===== src/rtl/colpar_pkg.sv =====
// -----------------------------------------------------------------------------
// colpar_pkg
// Shared definitions for the column-parity controller slice.
//   COLPAR_DEPTH    : lines per run (64). The controller ends a run on co_c64,
//                     not by counting lines itself.
//   COLPAR_WIDTH    : bits per line (25). Each line ends on co_c25.
//   COLPAR_WD_LIMIT : default watchdog limit. Must be larger than COLPAR_WIDTH
//                     so that a healthy line always carries out first.
//   colpar_state_e  : controller state encoding (3 bits).
//   colpar_is_busy  : true for every state that is part of an active run.
// -----------------------------------------------------------------------------
package colpar_pkg;

  localparam int unsigned COLPAR_DEPTH    = 64;
  localparam int unsigned COLPAR_WIDTH    = 25;
  localparam int unsigned COLPAR_WD_LIMIT = 32;

  typedef enum logic [2:0] {
    S_IDLE = 3'd0,
    S_INIT = 3'd1,
    S_READ = 3'd2,
    S_BITS = 3'd3,
    S_SAVE = 3'd4,
    S_DONE = 3'd5,
    S_ERR  = 3'd6
  } colpar_state_e;

  function automatic logic colpar_is_busy(input colpar_state_e s);
    return !(s inside {S_IDLE, S_DONE, S_ERR});
  endfunction

endpackage


===== src/rtl/colpar_if.sv =====
// -----------------------------------------------------------------------------
// colpar_if
// Bundles the controller's handshake, datapath strobes and carry inputs.
//   master : the controller's view. It receives start/abort from the top level
//            and the two counter carries from the datapath, and drives the
//            datapath strobes plus the busy/done/err status.
//   slave  : the environment's view (top level + datapath), the mirror image.
// -----------------------------------------------------------------------------
interface colpar_if;

  // Control from the top level
  logic start;
  logic abort;
  // Carries from the datapath counters
  logic co_c64;
  logic co_c25;
  // Strobes to the datapath
  logic ld_fr;
  logic ld_r;
  logic en_fw;
  logic init0_c64;
  logic init0_c25;
  logic en_c64;
  logic en_c25;
  // Status to the top level
  logic busy;
  logic done;
  logic err;

  modport master (
    input  start, abort, co_c64, co_c25,
    output ld_fr, ld_r, en_fw, init0_c64, init0_c25, en_c64, en_c25,
    output busy, done, err
  );

  modport slave (
    output start, abort, co_c64, co_c25,
    input  ld_fr, ld_r, en_fw, init0_c64, init0_c25, en_c64, en_c25,
    input  busy, done, err
  );

endinterface


===== src/rtl/colpar_watchdog.sv =====
// -----------------------------------------------------------------------------
// colpar_watchdog
// Saturating cycle counter used to catch a bit counter that never carries out.
//   clk     in  rising-edge clock
//   rst     in  asynchronous, active-high reset
//   clr_i   in  synchronous clear (has priority over en_i)
//   en_i    in  count this cycle
//   limit_o out count has reached WD_LIMIT-1
// The count holds at the limit instead of wrapping, so limit_o cannot drop
// back by itself while the owner is still deciding what to do with it.
// -----------------------------------------------------------------------------
module colpar_watchdog
  import colpar_pkg::*;
#(
  parameter int unsigned WD_LIMIT = COLPAR_WD_LIMIT
) (
  input  logic clk,
  input  logic rst,
  input  logic clr_i,
  input  logic en_i,
  output logic limit_o
);

  localparam int unsigned CNT_W = (WD_LIMIT > 1) ? $clog2(WD_LIMIT) : 1;
  localparam logic [CNT_W-1:0] LAST = CNT_W'(WD_LIMIT - 1);

  logic [CNT_W-1:0] count_q;
  logic [CNT_W-1:0] count_d;

  assign limit_o = (count_q == LAST);

  always_comb begin
    // NOTE: next-state defaults to the current value first, so every path
    // assigns count_d and no latch can be inferred.
    count_d = count_q;
    if (clr_i) begin
      count_d = '0;
    end else if (en_i && !limit_o) begin
      count_d = count_q + 1'b1;
    end
  end

  // NOTE: state registers use non-blocking assignments so every flop samples
  // pre-edge values regardless of process ordering.
  always_ff @(posedge clk or posedge rst) begin
    if (rst) begin
      count_q <= '0;
    end else begin
      count_q <= count_d;
    end
  end

endmodule


===== src/rtl/colpar_controller.sv =====
// -----------------------------------------------------------------------------
// colpar_controller
// Sequences the column-parity datapath over 64 lines x 25 bits.
//   clk  in   rising-edge clock
//   rst  in   asynchronous, active-high reset (also resets the datapath)
//   bus  colpar_if.master
//        start/abort         : run control (abort always wins)
//        co_c64/co_c25       : datapath line/bit counter carries
//        ld_fr, ld_r, en_fw,
//        init0_c64/c25,
//        en_c64/c25          : datapath strobes
//        busy/done/err       : status
// Per line: READ (1 cycle) -> BITS (25 cycles, ends on co_c25, which is also
// the cycle that writes bit 24) -> SAVE (1 cycle, co_c64 ends the run).
// All outputs are Moore, decoded from the registered state only.
// WD_LIMIT must exceed the line width or healthy lines would trip the watchdog.
// -----------------------------------------------------------------------------
module colpar_controller
  import colpar_pkg::*;
#(
  parameter int unsigned WD_LIMIT = COLPAR_WD_LIMIT
) (
  input  logic     clk,
  input  logic     rst,
  colpar_if.master bus
);

  colpar_state_e state_q;
  colpar_state_e state_d;

  logic wd_clr;
  logic wd_en;
  logic wd_limit;

  // The watchdog only runs in S_BITS and restarts on every other state, so
  // each line gets its own budget.
  assign wd_en  = (state_q == S_BITS);
  assign wd_clr = (state_q != S_BITS);

  colpar_watchdog #(
    .WD_LIMIT (WD_LIMIT)
  ) u_watchdog (
    .clk     (clk),
    .rst     (rst),
    .clr_i   (wd_clr),
    .en_i    (wd_en),
    .limit_o (wd_limit)
  );

  // Next-state logic. Carries are only looked at in the state that owns them.
  always_comb begin
    state_d = state_q;
    if (bus.abort) begin
      state_d = S_IDLE;
    end else begin
      case (state_q)
        S_IDLE: if (bus.start) state_d = S_INIT;
        S_INIT: state_d = S_READ;
        S_READ: state_d = S_BITS;
        S_BITS: begin
          // A real carry beats a watchdog expiry in the same cycle.
          if (bus.co_c25)    state_d = S_SAVE;
          else if (wd_limit) state_d = S_ERR;
        end
        S_SAVE: state_d = bus.co_c64 ? S_DONE : S_READ;
        S_DONE: state_d = bus.start ? S_INIT : S_IDLE;
        S_ERR:  if (bus.start) state_d = S_INIT;
        default: state_d = S_IDLE;
      endcase
    end
  end

  // Output decode.
  always_comb begin
    bus.ld_fr     = 1'b0;
    bus.ld_r      = 1'b0;
    bus.en_fw     = 1'b0;
    bus.init0_c64 = 1'b0;
    bus.init0_c25 = 1'b0;
    bus.en_c64    = 1'b0;
    bus.en_c25    = 1'b0;
    bus.done      = 1'b0;
    bus.err       = 1'b0;
    bus.busy      = colpar_is_busy(state_q);
    case (state_q)
      S_INIT: begin
        bus.init0_c64 = 1'b1;
        bus.init0_c25 = 1'b1;
      end
      S_READ: bus.ld_fr = 1'b1;
      S_BITS: begin
        bus.en_fw  = 1'b1;
        bus.en_c25 = 1'b1;
      end
      S_SAVE: begin
        // Bit counter is rearmed here so the next S_BITS starts at bit 0.
        bus.ld_r      = 1'b1;
        bus.en_c64    = 1'b1;
        bus.init0_c25 = 1'b1;
      end
      S_DONE:  bus.done = 1'b1;
      S_ERR:   bus.err  = 1'b1;
      default: ;
    endcase
  end

  always_ff @(posedge clk or posedge rst) begin
    if (rst) begin
      state_q <= S_IDLE;
    end else begin
      state_q <= state_d;
    end
  end

endmodule


===== src/flat_wrapper.sv =====
// flat-port wrapper written by rule: the top's interface ports become plain ports
module colpar_controller_flat import colpar_pkg::*;
#(
  parameter int unsigned WD_LIMIT = COLPAR_WD_LIMIT
)
  (clk, rst, bus_start, bus_abort, bus_co_c64, bus_co_c25, bus_ld_fr, bus_ld_r, bus_en_fw, bus_init0_c64, bus_init0_c25, bus_en_c64, bus_en_c25, bus_busy, bus_done, bus_err);
  colpar_if bus_i ();
  input  logic clk;
  input  logic rst;
  input wire logic [$bits(bus_i.start)-1:0] bus_start;
  input wire logic [$bits(bus_i.abort)-1:0] bus_abort;
  input wire logic [$bits(bus_i.co_c64)-1:0] bus_co_c64;
  input wire logic [$bits(bus_i.co_c25)-1:0] bus_co_c25;
  output wire logic [$bits(bus_i.ld_fr)-1:0] bus_ld_fr;
  output wire logic [$bits(bus_i.ld_r)-1:0] bus_ld_r;
  output wire logic [$bits(bus_i.en_fw)-1:0] bus_en_fw;
  output wire logic [$bits(bus_i.init0_c64)-1:0] bus_init0_c64;
  output wire logic [$bits(bus_i.init0_c25)-1:0] bus_init0_c25;
  output wire logic [$bits(bus_i.en_c64)-1:0] bus_en_c64;
  output wire logic [$bits(bus_i.en_c25)-1:0] bus_en_c25;
  output wire logic [$bits(bus_i.busy)-1:0] bus_busy;
  output wire logic [$bits(bus_i.done)-1:0] bus_done;
  output wire logic [$bits(bus_i.err)-1:0] bus_err;
  assign bus_i.start = bus_start;
  assign bus_i.abort = bus_abort;
  assign bus_i.co_c64 = bus_co_c64;
  assign bus_i.co_c25 = bus_co_c25;
  assign bus_ld_fr = bus_i.ld_fr;
  assign bus_ld_r = bus_i.ld_r;
  assign bus_en_fw = bus_i.en_fw;
  assign bus_init0_c64 = bus_i.init0_c64;
  assign bus_init0_c25 = bus_i.init0_c25;
  assign bus_en_c64 = bus_i.en_c64;
  assign bus_en_c25 = bus_i.en_c25;
  assign bus_busy = bus_i.busy;
  assign bus_done = bus_i.done;
  assign bus_err = bus_i.err;
  colpar_controller #(.WD_LIMIT(WD_LIMIT)) u_core (.clk(clk), .rst(rst), .bus(bus_i));
endmodule

===== config.mk =====
export PLATFORM = ihp-sg13g2
export DESIGN_NAME = colpar_controller_flat
export DESIGN_NICKNAME = d
export VERILOG_FILES = /design/src/rtl/colpar_pkg.sv /design/src/rtl/colpar_if.sv /design/src/rtl/colpar_watchdog.sv /design/src/rtl/colpar_controller.sv /design/src/flat_wrapper.sv
export SDC_FILE = /design/constraint.sdc
export NUM_CORES = 1
export LEC_CHECK = 0
export ABC_AREA = 1
export BUFFER_PORTS_ARGS = -buffer_cell sg13g2_buf_2
export CAP_MARGIN = 20
export CORE_AREA = 20 20 83 86
export DETAILED_ROUTE_END_ITERATION = 12
export DIE_AREA = 0 0 103 106
export GPL_TIMING_DRIVEN = 0
export PLACE_DENSITY = 0.49
export SLEW_MARGIN = 10
export SYNTH_ARGS = -nofsm -noshare
export SYNTH_HDL_FRONTEND = slang
export SYNTH_HIERARCHICAL = 1
export SYNTH_SLANG_ARGS = --single-unit

===== constraint.sdc =====
create_clock -name clk -period 1.41 [get_ports clk]
set_input_delay 0 -clock clk [delete_from_list [all_inputs] [get_ports clk]]
set_output_delay 0 -clock clk [all_outputs]
set_load 0.01 [all_outputs]

===== ihp-sg13g2_excerpts/config.mk =====
# Excerpt of ihp-sg13g2/config.mk
# The design's config.mk overrides what is set with ?=.
export DONT_USE_CELLS += \
sg13g2_lgcp_1 \
sg13g2_sighold \
sg13g2_slgcp_1 \
sg13g2_dfrbp_2
export IO_PLACER_V ?= Metal2
export IO_PLACER_H ?= Metal3
export MIN_ROUTING_LAYER    ?= Metal2
export MAX_ROUTING_LAYER    ?= Metal5

===== ihp-sg13g2_excerpts/tech.lef =====
# Excerpt of ihp-sg13g2/lef/sg13g2_tech.lef
LAYER Metal1
  TYPE ROUTING ;
  DIRECTION HORIZONTAL ;
  PITCH 0.42 ;
  WIDTH 0.16 ;
END Metal1
LAYER Metal2
  TYPE ROUTING ;
  DIRECTION VERTICAL ;
  PITCH 0.48 ;
  WIDTH 0.20 ;
END Metal2
LAYER Metal3
  TYPE ROUTING ;
  DIRECTION HORIZONTAL ;
  PITCH 0.42 ;
  WIDTH 0.20 ;
END Metal3
LAYER Metal4
  TYPE ROUTING ;
  DIRECTION VERTICAL ;
  PITCH 0.48 ;
  WIDTH 0.20 ;
END Metal4
LAYER Metal5
  TYPE ROUTING ;
  DIRECTION HORIZONTAL ;
  PITCH 0.42 ;
  WIDTH 0.20 ;
END Metal5
# Excerpt of ihp-sg13g2/lef/sg13g2_stdcell.lef
SITE CoreSite
  CLASS CORE ;
  SIZE 0.48 BY 3.78 ;
END CoreSite

===== ihp-sg13g2_excerpts/setRC.tcl =====
# Excerpt of ihp-sg13g2/setRC.tcl
# Resistance in kohm and capacitance in pF, per um of wire. Final timing uses extracted values instead.
set_layer_rc -layer Metal2 -resistance 2.53519E-03 -capacitance 1.69121E-04
set_layer_rc -layer Metal3 -resistance 1.54329E-03 -capacitance 1.82832E-04
set_layer_rc -layer Metal4 -resistance 6.31424E-04 -capacitance 1.66454E-04
set_layer_rc -layer Metal5 -resistance 6.84051E-04 -capacitance 8.57431E-05
set_wire_rc -signal -resistance 2.07259E-03 -capacitance 1.73072E-04
set_wire_rc -clock -resistance 2.48603E-03 -capacitance 1.44812E-04

===== ihp-sg13g2_excerpts/cells.lib =====
/* An excerpt, not the whole library; the values are those that the flow read. It holds, for a
   selection of cell families, the type with the most total area after synthesis (run 1). Some cells
   of the worst setup path after layout (run 1) are included. Delay tables are given for some arcs
   of that path, cut to the rows and columns near its slews and loads. Everything else is left out.
   */
/* ihp-sg13g2/lib/sg13g2_stdcell_typ_1p20V_25C.lib */
library (sg13g2_stdcell_typ_1p20V_25C) {
  delay_model : table_lookup;
  capacitive_load_unit (1,pf);
  leakage_power_unit : "1pW";
  time_unit : "1ns";
  voltage_unit : "1V";
  input_threshold_pct_fall : 50;
  input_threshold_pct_rise : 50;
  nom_temperature : 25;
  nom_voltage : 1.2;
  output_threshold_pct_fall : 50;
  output_threshold_pct_rise : 50;
  slew_lower_threshold_pct_fall : 20;
  slew_lower_threshold_pct_rise : 20;
  slew_upper_threshold_pct_fall : 80;
  slew_upper_threshold_pct_rise : 80;
  operating_conditions (sg13g2_stdcell_typ_1p20V_25C) {
    process : 1;
    temperature : 25;
    voltage : 1.2;
  }
  lu_table_template (TIMING_DELAY_7x7ds1) {
    variable_1 : input_net_transition;
    variable_2 : total_output_net_capacitance;
  }
  cell (sg13g2_buf_16) {
    area : 45.36;
    pin (X) {
      direction : "output";
      function : "A";
      timing () {
        related_pin : "A";
        timing_sense : positive_unate;
        timing_type : combinational;
        cell_fall (TIMING_DELAY_7x7ds1) {
          index_1 ("0.0186, 0.0966");
          index_2 ("0.001, 0.3744, 0.624");
          values ( \
            "0.0631229, 0.12956, 0.165312", \
            "0.100157, 0.167888, 0.203552" \
          );
        }
      }
    }
    pin (A) {
      direction : "input";
      capacitance : 0.0170499;
    }
  }
  cell (sg13g2_dfrbpq_1) {
    area : 48.9888;
    cell_leakage_power : 510.516;
    pin (Q) {
      direction : "output";
      function : "IQ";
    }
    pin (CLK) {
      direction : "input";
      capacitance : 0.00276968;
    }
    pin (D) {
      direction : "input";
      capacitance : 0.00141962;
    }
    pin (RESET_B) {
      direction : "input";
      capacitance : 0.00508666;
    }
    ff (IQ,IQN) {
      clear : "RESET_B'";
      clocked_on : "CLK";
      next_state : "D";
    }
  }
  cell (sg13g2_inv_1) {
    area : 5.4432;
    cell_leakage_power : 63.0032;
    pin (Y) {
      direction : "output";
      function : "!(A)";
      timing () {
        related_pin : "A";
        timing_sense : negative_unate;
        timing_type : combinational;
        cell_fall (TIMING_DELAY_7x7ds1) {
          index_1 ("0.0966, 0.174");
          index_2 ("0.0234, 0.039, 0.0648");
          values ( \
            "0.11785, 0.155482, 0.21366", \
            "0.151895, 0.196172, 0.259858" \
          );
        }
      }
    }
    pin (A) {
      direction : "input";
      capacitance : 0.00286745;
    }
  }
  cell (sg13g2_nand3_1) {
    area : 9.072;
    cell_leakage_power : 87.1848;
    pin (Y) {
      direction : "output";
      function : "!(A*B*C)";
    }
    pin (A) {
      direction : "input";
      capacitance : 0.00287977;
    }
    pin (B) {
      direction : "input";
      capacitance : 0.00300949;
    }
    pin (C) {
      direction : "input";
      capacitance : 0.00297917;
    }
  }
  cell (sg13g2_nand4_1) {
    area : 10.8864;
    pin (Y) {
      direction : "output";
      function : "!(A*B*C*D)";
      timing () {
        related_pin : "C";
        timing_sense : negative_unate;
        timing_type : combinational;
        cell_fall (TIMING_DELAY_7x7ds1) {
          index_1 ("0.0966, 0.174");
          index_2 ("0.001, 0.0234, 0.039");
          values ( \
            "0.10484, 0.287102, 0.410026", \
            "0.122763, 0.31317, 0.436788" \
          );
        }
      }
    }
    pin (A) {
      direction : "input";
      capacitance : 0.00287103;
    }
    pin (B) {
      direction : "input";
      capacitance : 0.00301034;
    }
    pin (C) {
      direction : "input";
      capacitance : 0.00302907;
    }
    pin (D) {
      direction : "input";
      capacitance : 0.00299934;
    }
  }
  cell (sg13g2_nor2_1) {
    area : 7.2576;
    cell_leakage_power : 82.9235;
    pin (Y) {
      direction : "output";
      function : "!(A+B)";
    }
    pin (A) {
      direction : "input";
      capacitance : 0.00304068;
    }
    pin (B) {
      direction : "input";
      capacitance : 0.00291906;
    }
  }
  cell (sg13g2_nor2_2) {
    area : 10.8864;
    pin (Y) {
      direction : "output";
      function : "!(A+B)";
      timing () {
        related_pin : "A";
        timing_sense : negative_unate;
        timing_type : combinational;
        cell_rise (TIMING_DELAY_7x7ds1) {
          index_1 ("0.0186, 0.0966, 0.174, 0.3294");
          index_2 ("0.0234, 0.039");
          values ( \
            "0.106203, 0.15156", \
            "0.136898, 0.183051", \
            "0.16073, 0.209575", \
            "0.198483, 0.254663" \
          );
        }
      }
    }
    pin (A) {
      direction : "input";
      capacitance : 0.00580332;
    }
    pin (B) {
      direction : "input";
      capacitance : 0.00560432;
    }
  }
}

## Word-level counts from Yosys, hierarchy flattened

Cells that the tools add are included.

- Mux-type cells: 16
- Add/sub/neg operators: 1
- Equality and inequality tests: 10
- Reduce and logical (&&, ||, !) cells: 9

Operators with widths:

| cell | number |
|---|---|
| one-hot mux 3 bit (6 select lines) | 1 |
| 2-to-1 mux 3 bit | 5 |
| 2-to-1 mux 5 bit | 2 |
| == test 3 bit, second input constant | 3 |
| 2-to-1 mux 1 bit | 8 |
| == test 3 x 2 -> 1 bit, second input constant | 2 |
| adder 5 x 1 -> 5 bit, second input constant | 1 |
| == test 5 bit, second input constant | 1 |
| inequality test 4 x 3 -> 1 bit, second input constant | 1 |
| OR reduction 2 bit | 2 |
| == test 3 x 1 -> 1 bit, second input constant | 1 |
| zero test 3 bit | 1 |
| inequality test 3 x 1 -> 1 bit, second input constant | 1 |
| inequality test 3 x 2 -> 1 bit, second input constant | 1 |
| nonzero test 3 bit | 1 |
| zero test 1 bit | 2 |
| AND reduction 2 bit | 1 |
| nonzero test 2 bit | 1 |
| logical AND 1 bit | 1 |

- Output and inout port bits: 10
- Flip-flop bits (word level): 8
- Logic and storage cells: 38

## Depth between registers and ports, before layout

Gate-level depths: netlist (run 1).

- Depth in word-level cells: 5
- Gate-level depth with buffers: 8

## Cells and area by module

The synthesis (run 1) kept the hierarchy.

By module, submodules not included:

| module | area each (sq um) | times used | seq. area each (sq um) | cells each |
|---|---|---|---|---|
| colpar_controller | 589.7 | 1 | 147.0 | 50 |
| colpar_watchdog | 508.0 | 1 | 244.9 | 37 |

## Worst setup path after synthesis (run 1)

No wires, ideal clock.

- Kind: flip-flop to flip-flop
- Start: register u_core.state_q[1]
- End: register u_core.u_watchdog.count_q[0]
- Required time: 1.290 ns
- Buffers on the path: 0
- Data arrival time: 0.879 ns
- Cell stages (with the launch flop): 7
- Period minus slack after synthesis: 0.999 ns
- Setup slack: 0.411 ns
- Cell sequence: dfrbpq_1 > nand2_1 > nor2_2 > inv_1 > inv_1 > nand4_1 > nand2_1

RTL lines:

| item | RTL line | text |
|---|---|---|
| start: declaration | colpar_controller.sv:28 | `colpar_state_e state_q;` |
| start signal: assignment | colpar_controller.sv:111 | `state_q <= state_d;` |
| inequality test 3 x 2 -> 1 bit (*) | colpar_controller.sv:38 | `assign wd_clr = (state_q != S_BITS);` |
| via u_core.wd_clr | colpar_controller.sv:31 | `logic wd_clr;` |
| 2-to-1 mux 5 bit / nonzero test 2 bit (equally long branches) | -- |  |
| end signal: assignment | colpar_watchdog.sv:49 | `count_q <= count_d;` |
| end: declaration | colpar_watchdog.sv:27 | `logic [CNT_W-1:0] count_q;` |

Mark *: on every way through the listed nets, which the timed path passes. The rest lies on a longest branch.
A chain may end at the register's enable or synchronous reset.

## Worst setup path in the final report (run 1)

- Start: register u_core.state_q[2]
- End: register u_core.u_watchdog.count_q[0]

The elaborated chain is that of the path after synthesis.

## Use of the excerpt's cells after synthesis (run 1)

Instances and area:

| library cell | number | area of all instances (sq um) |
|---|---|---|
| dfrbpq_1 | 8 | 391.9 |
| nand3_1 | 14 | 127.0 |
| inv_1 | 13 | 70.8 |
| nor2_1 | 8 | 58.1 |
| buf_16 | 1 | 45.4 |
| nor2_2 | 3 | 32.7 |
| nand4_1 | 2 | 21.8 |
| types not in the excerpt (13) | 38 | 350.2 |
| total | 87 | 1097.7 |

## Worst setup path after layout (run 1), arc by arc

With extracted wires. A load is pins plus wire; the timer also models wire resistance, so a delay can differ from the table's value at that load.

- Kind: flip-flop to flip-flop
- Clock arrival at the launching flip-flop: 0.1516 ns

Arc by arc:

| library cell | arc | transitions | input wire delay (ns) | input transition (ns) | load capacitance (pF) | arc delay (ns) |
|---|---|---|---|---|---|---|
| dfrbpq_1 | CLK -> Q | rise -> fall | 0.0000 | 0.0482 | 0.0187 | 0.2117 |
| buf_16 | A -> X | fall -> fall | 0.0003 | 0.0652 | 0.0126 | 0.0873 |
| buf_1 | A -> X | fall -> fall | 0.0001 | 0.0200 | 0.0390 | 0.1428 |
| nor2_2 | A -> Y | fall -> rise | 0.0010 | 0.1255 | 0.0366 | 0.1855 |
| inv_1 | A -> Y | rise -> fall | 0.0004 | 0.1685 | 0.0260 | 0.1567 |
| inv_1 | A -> Y | fall -> rise | 0.0004 | 0.1123 | 0.0266 | 0.1434 |
| nand4_1 | C -> Y | rise -> fall | 0.0001 | 0.1227 | 0.0034 | 0.1303 |
| nand2_1 | B -> Y | fall -> rise | 0.0000 | 0.0837 | 0.0026 | 0.0536 |

- Data arrival time: 1.2652 ns
- Required time: 1.4516 ns
- Setup slack: 0.1864 ns

==> results by group, run 1 <==
Run status
  • Outcome: finished clean

Flow run
  • Max Cap Violations: 0

STA
  • Setup ws final: 0.186 ns
  • Final hold vios: 0
  • Slew Viols, Final: 0
  • Max Clk Rate: between 0.8 and 0.9 GHz
  • Final setup TNS: 0 ns
  • Final count of negative-setup-slack endpoints: 0
  • Slew Limit Headroom: 0.932
  • Hold WS: 0.0935 ns
  • Tmin final: 1.22 ns
  • Period utilisation layout: 0.868
  • Clk_skew: 0.00353 ns
  • RSZ-0062 raised after global routing: no
  • Tightest Pin Transition: about 0.17 ns
  • Max-fanout violation count: 0

CTS
  • Post-CTS setup buffer count: 0
  • Worst-path clk slew: 0.05 ns
  • TritonCTS clock tree: done
  • CTS buffer count: 3
  • Clk sinks: 8
  • Clk Latency, worst-skew pair: 0.16 ns
  • Clock buffer depth: 2
  • H-tree depth: 1
  • Post-cts resize count: 0
  • CTS root buf: buf_2

GRT
  • Vias in the first global route: 640
  • Global-route wire length before repair: around 3.6 mm
  • Initial antenna violation count: 0
  • GRT Total Usage: 0.0302
  • Largest net degree at the start of global routing: 9
  • Total gr overflow: 0

Die
  • IO Pins: 16
  • Initial core utilization: 0.291
  • # rows: 16
  • Total die area: 0.0109 mm^2
  • Die Y: 106 um
  • Core Region: 0.00377 mm^2
  • Tapcells: 0
  • Die width: 103 um

Drt
  • Top Metal Used: Metal4
  • Via Count: approximately 600
  • WL Metal4: 27 um
  • Antenna Violating Nets Remaining: 0
  • DRT Metal2 WL: approximately 1.1 mm
  • WL final: 2.10 mm
  • Metal3 Wirelength: approximately 960 um
  • DRC: 0
  • Drt first pass iters: 4
  • WL/cell: 19.6 um
  • Iter 0 DRT Violations: 22
  • Drt via density: 5.54

Power and ir drop
  • Static Leak: 161 nW
  • Maximum vdd drop: between 2000 and 2500 uV
  • Final Power: 561 uW
  • Pwr dens: 437 mW/mm^2

Final layout
  • Core Util, Final: 0.340
  • Diodes inserted: 0
  • Filler cells: 261
  • Share of cells above drive strength 1: 0.299
  • Post-Layout Inst Area: about 0.0013 mm^2
  • Layout Cells excl Fill: 107
  • Final net count: between 100 and 150
  • Most common library cell in the layout ignoring fill and taps: buf_2
  • Most frequent cells in the layout: buf_2 (18), nand3_1 (14), nand2_1 (13), inv_1 (13)
  • Area grow syn2layout: 17.0%

Place
  • Dpl cells: 103
  • Port bufs: 15
  • Placed cell areas: roughly 0.0012 mm^2
  • Post-place setup slack: 0.191 ns
  • Final Wtd Congestion: 0.493
  • Final HPWL DP: 1.67 mm

Synthesis
  • Syn_nets: 93
  • Cells after synthesis: 87
  • Avg Cell Area, Syn: 12.6 um^2
  • Seq/Total Area, Yosys: 0.357
  • Register bit total from synthesis: 8
  • Unique cell type count in the Yosys netlist: 20
  • Synthesized area: about 0.0011 mm^2
  • Synth warn: 5

Critical path
  • Worst r2r path cells: 7
  • Crit path DAT: about 1.3 ns
  • CP startpoint kind: flop
  • CP max FO: 8
  • CP endpoint kind: flop
  • Worst Path Required: 1.45 ns
  • WS Path Type: reg2reg

Min path
  • Worst Hold Class: in2async
worst paths after layout:
path	startpoint	to	slack [ns]
worst max-delay path	u_core/state_q[2]	u_core/u_watchdog/count_q[0]	0.19
worst min-delay path	rst	u_core/state_q[0]	0.09
worst max register to register	u_core/state_q[2]	u_core/u_watchdog/count_q[0]	0.19
worst min register to register	u_core/u_watchdog/count_q[4]	u_core/u_watchdog/count_q[4]	0.29
max in group asynchronous	rst	u_core/u_watchdog/count_q[4]	1.23
min in group clk	bus_co_c25	u_core/state_q[0]	0.13
cell families (layout without fill, tap and decap cells):
kind of cell,Yosys count,in the layout,share of synthesized area
AOI/OAI and AO/OA,4,4,0.0331
buffers and inverters,17,37,0.126
DFF,8,8,0.357
and+or+nand+nor,58,58,0.484
area by class of cell:
type	count	area, um^2	area share
sequential	8	392	0.305
clock buffer	3	27.2	0.0212
timing repair buffer	17	160	0.124
multi-input combinational	62	568	0.442
inverter	14	78.0	0.0607
buffer	3	59.9	0.0466
registers in the layout, summed over array words and instances, names as in the netlist:
register,flops
u_core/state_q,3
u_core/u_watchdog/count_q,5
where the power goes:
part	internal, mW	switching, mW
clock network	0.0421	0.0512
registers	0.321	0.0142
logic	0.0549	0.0772
per-layer routing:
layer | vias to the layer above | GRT usage
Metal5 | - | 0
Metal4 | 0 | 0
Metal3 | 11 | 0.0490
Metal2 | 260 | 0.0754
Metal1 | 322 | -
synth_stat cells, drive strengths merged:
| cell | count | area [um^2] |
|---|---|---|
| nor3 | 6 | 61.7 |
| nand2 | 19 | 160 |
| nand4 | 2 | 21.8 |
| o21ai | 1 | 9.07 |
| dfrbpq | 8 | 392 |
| buf | 3 | 59.9 |
| nand2b | 2 | 23.6 |
| nor2b | 2 | 21.8 |
| a21oi | 3 | 27.2 |
| inv | 14 | 78.0 |
| nand3b | 2 | 25.4 |
| nand3 | 14 | 127 |
| nor2 | 11 | 90.7 |
critical path: stages (launching register included):
cell and delay, ns:
dfrbpq_1 0.21, buf_16 0.09, buf_1 0.14, nor2_2 0.19, inv_1 0.16, inv_1 0.14, nand4_1 0.13, nand2_1 0.05
timing repair:
action	4_1_cts	5_1_grt
endpoints found under the hold margin	1	0
setup endpoints to repair	0	0
hold buffers	1	0
No activity file was read; power rests on OpenSTA's default activity.
==> inputs of run 2 (changes only) <==
--- a/config.mk
+++ b/config.mk
@@ -6,12 +6,13 @@
 export NUM_CORES = 1
 export LEC_CHECK = 0
 export ABC_AREA = 1
-export BUFFER_PORTS_ARGS = -buffer_cell sg13g2_buf_2
+export BUFFER_PORTS_ARGS = -buffer_cell sg13g2_buf_4
 export CAP_MARGIN = 20
 export CORE_AREA = 20 20 83 86
 export DETAILED_ROUTE_END_ITERATION = 12
 export DIE_AREA = 0 0 103 106
 export GPL_TIMING_DRIVEN = 0
+export HOLD_SLACK_MARGIN = 0.05
 export PLACE_DENSITY = 0.49
 export SLEW_MARGIN = 10
 export SYNTH_ARGS = -nofsm -noshare
==> run 2 against run 1 <==
Against the previous run:
- first-iteration DRC count shrank 9.1%
- largest cell class unchanged
- highest routed layer unchanged
- sequential power about the same
- critical path depth unchanged
- total power up 2.3%
- die area did not move
- utilization rose by 2.2 points
- clock-buffer cell count did not move
==> results by group, run 2 (synthesized netlist as in run 1, its figures left out) <==
Run status
  • Outcome: finished clean (unchanged)

STA
  • RSZ-0062 raised after global routing: no (unchanged)
  • Period utilisation layout: 0.873 (was 0.868)
  • Tightest Pin Transition: 0.171 ns (about the same)
  • Clk_skew: 0.00272 ns (was 0.00353 ns)
  • Final setup TNS: 0 ns (unchanged)
  • Final count of negative-setup-slack endpoints: 0 (unchanged)
  • Slew Viols, Final: 0 (unchanged)
  • Tmin final: 1.23 ns (was 1.22 ns)
  • Slew Limit Headroom: 0.932 (about the same)
  • Max Clk Rate: 0.812 GHz (was 0.817 GHz)
  • Hold WS: 0.0971 ns (was 0.0935 ns)
  • Final hold vios: 0 (unchanged)
  • Max-fanout violation count: 0 (unchanged)

Power and ir drop
  • Static Leak: 154 nW (was 161 nW)
  • Pwr dens: 420 mW/mm^2 (was 437 mW/mm^2)
  • Maximum vdd drop: 3110 uV (was 2050 uV)

Critical path
  • Crit path DAT: 1.27 ns (about the same)
  • CP endpoint kind: flop (unchanged)
  • Crit-path most repeated cell: inv_1 (unchanged)
  • Worst path max stage delay: 0.21 ns (about the same)
  • WS Path Type: reg2reg (unchanged)
  • CP startpoint kind: flop (unchanged)
  • CP max FO: 8 (unchanged)
  • Origin of the worst setup path: u_core/state_q[2] (unchanged)
  • Worst R2R Start: u_core/state_q[2] (unchanged)
  • Worst Path Required: 1.44 ns (was 1.45 ns)
  • R2r setup slk: 0.18 ns (was 0.19 ns)
  • CP max stage cell: dfrbpq_1 (unchanged)
  • CP Cell Sequence: buf_16 -> buf_1 -> nor2_2 -> inv_1 -> inv_1 -> nand4_1 -> nand2_1 (unchanged)

Drt
  • DRC: 0 (unchanged)
  • Drt via density: 5.39 (was 5.54)
  • DRT Metal2 WL: 1.08 mm (was 1.12 mm)
  • WL Metal4: 21 um (was 27 um)
  • Via Count: 577 (was 593)
  • Metal3 Wirelength: 963 um (was 956 um)
  • WL/cell: 19.3 um (was 19.6 um)
  • WL final: 2.07 mm (was 2.10 mm)
  • Top Metal Used: Metal4 (unchanged)
  • Antenna Violating Nets Remaining: 0 (unchanged)
  • Drt first pass iters: 4 (unchanged)
  • Iter 0 DRT Violations: 20 (was 22)

Min path
  • Worst Hold Class: in2async (unchanged)

CTS
  • CTS root buf: buf_2 (unchanged)
  • Worst-path clk slew: 0.04 ns (was 0.05 ns)
  • Post-cts resize count: 0 (unchanged)
  • Clk Latency, worst-skew pair: 0.15 ns (was 0.16 ns)
  • H-tree depth: 1 (unchanged)
  • CTS Hold Buffers Added: 1 (unchanged)
  • TritonCTS clock tree: done (unchanged)
  • Clk sinks: 8 (unchanged)
  • Clock buffer depth: 2 (unchanged)
  • Post-CTS setup buffer count: 0 (unchanged)
  • CTS buffer count: 3 (unchanged)

Final layout
  • Biggest registers after layout: u_core/u_watchdog/count_q x5, u_core/state_q x3 (unchanged)
  • Number of flip-flops under the largest register name: 5 (unchanged)
  • Top reg by flops: u_core/u_watchdog/count_q (unchanged)
  • Area grow syn2layout: 24.5% (was 17.0%)
  • Share of cells above drive strength 1: 0.299 (unchanged)
  • Final net count: 115 (unchanged)
  • Core Util, Final: 0.362 (was 0.340)
  • Most common library cell in the layout ignoring fill and taps: buf_4 (was buf_2)
  • Most frequent cells in the layout: buf_4 (15), nand3_1 (14), nand2_1 (13), inv_1 (13) (was buf_2 (18), nand3_1 (14), nand2_1 (13), inv_1 (13))
  • Diodes inserted: 0 (unchanged)

Die
  • Initial core utilization: 0.291 (unchanged)
  • Core Region: 0.00377 mm^2 (unchanged)
  • Die Y: 106 um (unchanged)
  • # rows: 16 (unchanged)
  • IO Pins: 16 (unchanged)
  • Die width: 103 um (unchanged)
  • Total die area: 0.0109 mm^2 (unchanged)
  • Tapcells: 0 (unchanged)

GRT
  • Total gr overflow: 0 (unchanged)
  • Global-route wire length before repair: 3.67 mm (was 3.59 mm)
  • GRT Total Usage: 0.0303 (was 0.0302)
  • Initial antenna violation count: 0 (unchanged)
  • Vias in the first global route: 615 (was 640)
  • Largest net degree at the start of global routing: 9 (unchanged)

Place
  • Final Wtd Congestion: 0.493 (about the same)
  • Port bufs: 15 (unchanged)
  • Final HPWL DP: 1.69 mm (was 1.67 mm)

Flow run
  • Max Cap Violations: 0 (unchanged)
[run 2: stage by stage]
stage	instance area [um^2]	std cells	total power [mW]	setup WS (ns)
CTS	1370	107	0.579	0.170
floorplan	1100	87	0.421	0.412
detailed placement	1320	103	0.490	0.193
global route	1370	107	0.610	0.0281
finish	1370	107	0.574	0.179
global placement	1320	102	0.490	0.269
[run 2: critical path, delay by kind of cell (launching register included)]
| family | cells | cell delay [ns] |
|---|---|---|
| buf+inv | 4 | 0.54 |
| flops | 1 | 0.21 |
| simple gates | 3 | 0.37 |
[run 2: area by class of cell]
type,count,area [um^2]
plain buffers,3,59.9
clock buffers,3,27.2
fillers,272,2410
inverters,14,78.0
multi-input cells,62,568
flip-flops and latches,8,392
repair buffers,17,241
[run 2: path summary, 6_finish.rpt]
path / to / cells after the start
max in group asynchronous: u_core/u_watchdog/count_q[0] / 2
setup / recovery: u_core/u_watchdog/count_q[0] / 7
min in group clk: u_core/state_q[2] / 5
hold / removal: u_core/state_q[2] / 2
hold reg to reg: u_core/u_watchdog/count_q[4] / 2
setup reg to reg: u_core/u_watchdog/count_q[0] / 7
[run 2: report_power, final]
group / switching (mW) / total, mW / internal, mW
logic: 0.0781 / 0.150 / 0.0715
clock network: 0.0466 / 0.0887 / 0.0420
registers: 0.0138 / 0.336 / 0.322
[run 2: metal layers]
layer   track usage  vias up
Metal5            0        -
Metal2       0.0782      246
Metal4            0        0
Metal3       0.0477        6
Metal1            -      325
==> inputs of run 3 (changes only) <==
--- a/config.mk
+++ b/config.mk
@@ -9,6 +9,7 @@
 export BUFFER_PORTS_ARGS = -buffer_cell sg13g2_buf_4
 export CAP_MARGIN = 20
 export CORE_AREA = 20 20 83 86
+export CTS_BUF_LIST = sg13g2_buf_8
 export DETAILED_ROUTE_END_ITERATION = 12
 export DIE_AREA = 0 0 103 106
 export GPL_TIMING_DRIVEN = 0
@@ -19,3 +20,4 @@
 export SYNTH_HDL_FRONTEND = slang
 export SYNTH_HIERARCHICAL = 1
 export SYNTH_SLANG_ARGS = --single-unit
+export TNS_END_PERCENT = 1
==> run 3 against run 2 <==
Against the previous run:
- flip-flop and latch count stayed put
- utilization rose by 1.2 points
- fmax up 0.94%
- sequential share of layout area down 0.89 points
- critical path type unchanged
- critical endpoint unchanged
==> results by group, run 3 (synthesized netlist as in run 1, its figures left out) <==
Run status
  • Outcome: finished clean (unchanged)

CTS
  • H-tree depth: 1 (unchanged)
  • Worst-path clk slew: 0.02 ns (was 0.04 ns)
  • CTS root buf: buf_8 (was buf_2)
  • Clock buffer depth: 2 (unchanged)
  • Clk sinks: 8 (unchanged)
  • CTS buffer count: 3 (unchanged)
  • Post-CTS setup buffer count: 0 (unchanged)
  • Clk Latency, worst-skew pair: 0.12 ns (was 0.15 ns)
  • TritonCTS clock tree: done (unchanged)

Power and ir drop
  • Gate power share: 0.213 (was 0.261)
  • Seq pwr share: 0.481 (was 0.585)
  • Maximum vdd drop: 1450 uV (was 3110 uV)
  • Pwr dens: 498 mW/mm^2 (was 420 mW/mm^2)
  • Clock group share of total power: 0.306 (was 0.155)
  • Switching share of power: 0.215 (was 0.241)
  • Static Leak: 153 nW (was 154 nW)
  • Psw: 151 uW (was 138 uW)
  • Final Power: 702 uW (was 574 uW)
  • Power Internal: 551 uW (was 435 uW)

Final layout
  • Diodes inserted: 0 (unchanged)
  • Core Util, Final: 0.374 (was 0.362)
  • Top reg by flops: u_core/u_watchdog/count_q (unchanged)
  • Share of cells above drive strength 1: 0.299 (unchanged)
  • Number of flip-flops under the largest register name: 5 (unchanged)
  • Biggest registers after layout: u_core/u_watchdog/count_q x5, u_core/state_q x3 (unchanged)
  • Post-Layout Inst Area: 0.00141 mm^2 (was 0.00137 mm^2)
  • Area grow syn2layout: 28.4% (was 24.5%)
  • Final net count: 115 (unchanged)
  • Most common library cell in the layout ignoring fill and taps: buf_4 (unchanged)
  • Most frequent cells in the layout: buf_4 (15), nand3_1 (14), nand2_1 (13), inv_1 (13) (unchanged)

Die
  • IO Pins: 16 (unchanged)
  • Total die area: 0.0109 mm^2 (unchanged)
  • # rows: 16 (unchanged)
  • Tapcells: 0 (unchanged)
  • Initial core utilization: 0.291 (unchanged)
  • Core Region: 0.00377 mm^2 (unchanged)
  • Die Y: 106 um (unchanged)
  • Die width: 103 um (unchanged)

GRT
  • GRT Total Usage: 0.0303 (unchanged)
  • Global-route wire length before repair: 3.63 mm (was 3.67 mm)
  • Initial antenna violation count: 0 (unchanged)
  • Vias in the first global route: 615 (unchanged)
  • Total gr overflow: 0 (unchanged)
  • Largest net degree at the start of global routing: 9 (unchanged)

Drt
  • Antenna Violating Nets Remaining: 0 (unchanged)
  • WL Metal4: 2 um (was 21 um)
  • DRC: 0 (unchanged)
  • Via Count: 580 (was 577)
  • DRT Metal2 WL: 1.07 mm (was 1.08 mm)
  • WL final: 2.04 mm (was 2.07 mm)
  • Drt via density: 5.42 (was 5.39)
  • WL/cell: 19.0 um (was 19.3 um)
  • Iter 0 DRT Violations: 20 (unchanged)
  • Drt first pass iters: 4 (unchanged)
  • Metal3 Wirelength: 961 um (was 963 um)

STA
  • Final hold vios: 0 (unchanged)
  • Slew Limit Headroom: 0.932 (about the same)
  • Tightest Pin Transition: 0.172 ns (was 0.171 ns)
  • Hold WS: 0.126 ns (was 0.0971 ns)
  • Period utilisation layout: 0.865 (was 0.873)
  • RSZ-0062 raised after global routing: no (unchanged)
  • Slew Viols, Final: 0 (unchanged)
  • Clk_skew: 0.000762 ns (was 0.00272 ns)
  • Max-fanout violation count: 0 (unchanged)
  • Final setup TNS: 0 ns (unchanged)
  • Tmin final: 1.22 ns (was 1.23 ns)
  • Max Clk Rate: 0.820 GHz (was 0.812 GHz)
  • Final count of negative-setup-slack endpoints: 0 (unchanged)

Place
  • Placed cell areas: 0.00132 mm^2 (unchanged)
  • Final HPWL DP: 1.69 mm (unchanged)
  • Final Wtd Congestion: 0.493 (unchanged)
  • Port bufs: 15 (unchanged)

Critical path
  • Worst R2R Start: u_core/state_q[2] (unchanged)
  • CP max FO: 8 (unchanged)
  • FF-to-FF End: u_core/u_watchdog/count_q[0] (unchanged)
  • Crit path DAT: 1.22 ns (was 1.27 ns)
  • Worst Path Required: 1.41 ns (was 1.44 ns)
  • R2r setup slk: 0.19 ns (was 0.18 ns)
  • Worst r2r path cells: 7 (unchanged)
  • CP endpoint kind: flop (unchanged)
  • CP startpoint kind: flop (unchanged)
  • WS Path Type: reg2reg (unchanged)

Flow run
  • Max Cap Violations: 0 (unchanged)

Min path
  • Worst Hold Class: in2async (unchanged)
==> run 3: cell type report <==
cell class	count	area, um^2
repair buffers	17	241
clock buffers	3	70.8
inverters	14	78.0
flip-flops and latches	8	392
plain buffers	3	59.9
fillers	264	2360
multi-input cells	62	568
==> run 3: worst max path at each step <==
stage	endpoint	startpoint	slack, ns	cells past startpoint
detailed placement	u_core/u_watchdog/count_q[3]	u_core/state_q[2]	0.19	8
CTS	u_core/u_watchdog/count_q[3]	u_core/state_q[2]	0.18	8
global route	u_core/u_watchdog/count_q[0]	u_core/state_q[2]	0.04	7
finish	u_core/u_watchdog/count_q[0]	u_core/state_q[2]	0.19	7
floorplan	u_core/u_watchdog/count_q[0]	u_core/state_q[1]	0.41	6
global placement	u_core/u_watchdog/count_q[0]	u_core/state_q[1]	0.27	6
==> run 3: power groups by stage <==
stage / Sequential (mW) / Clock, mW / Combinational [mW]
3_3_place_gp: 0.341 / 0 / 0.149
4_1_cts: 0.338 / 0.221 / 0.152
6_report: 0.338 / 0.215 / 0.150
5_1_grt: 0.340 / 0.232 / 0.169
2_1_floorplan: 0.337 / 0 / 0.0847
3_5_place_dp: 0.341 / 0 / 0.149
==> run 3: layer usage <==
| metal | share of wire | track usage | up-vias |
|---|---|---|---|
| Metal3 | 0.47 | 0.0471 | 2 |
| Metal2 | 0.53 | 0.0791 | 251 |
| Metal1 | - | - | 327 |
| Metal5 | 0 | 0 | - |
| Metal4 | 0.00098 | 0 | 0 |
==> run 3: worst max-delay path, stage by stage, from the launching register on <==
cell,delay (ns)
dfrbpq_1,0.20
buf_16,0.09
buf_1,0.14
nor2_2,0.19
inv_1,0.16
inv_1,0.14
nand4_1,0.13
nand2_1,0.05
==> run 3: repair_timing <==
item                                    4_1_cts  5_1_grt
endpoints found under the hold margin         1        0
gates resized for setup                       0        0
hold buffers                                  1        0
endpoints found under the setup margin        0        0
==> run 3: stage by stage <==
stage / instances / worst slack (ns)
final: 107 / 0.191
after global routing: 107 / 0.0435
after CTS: 107 / 0.183
after detailed placement: 103 / 0.193
after global placement: 102 / 0.269
after floorplan: 87 / 0.412
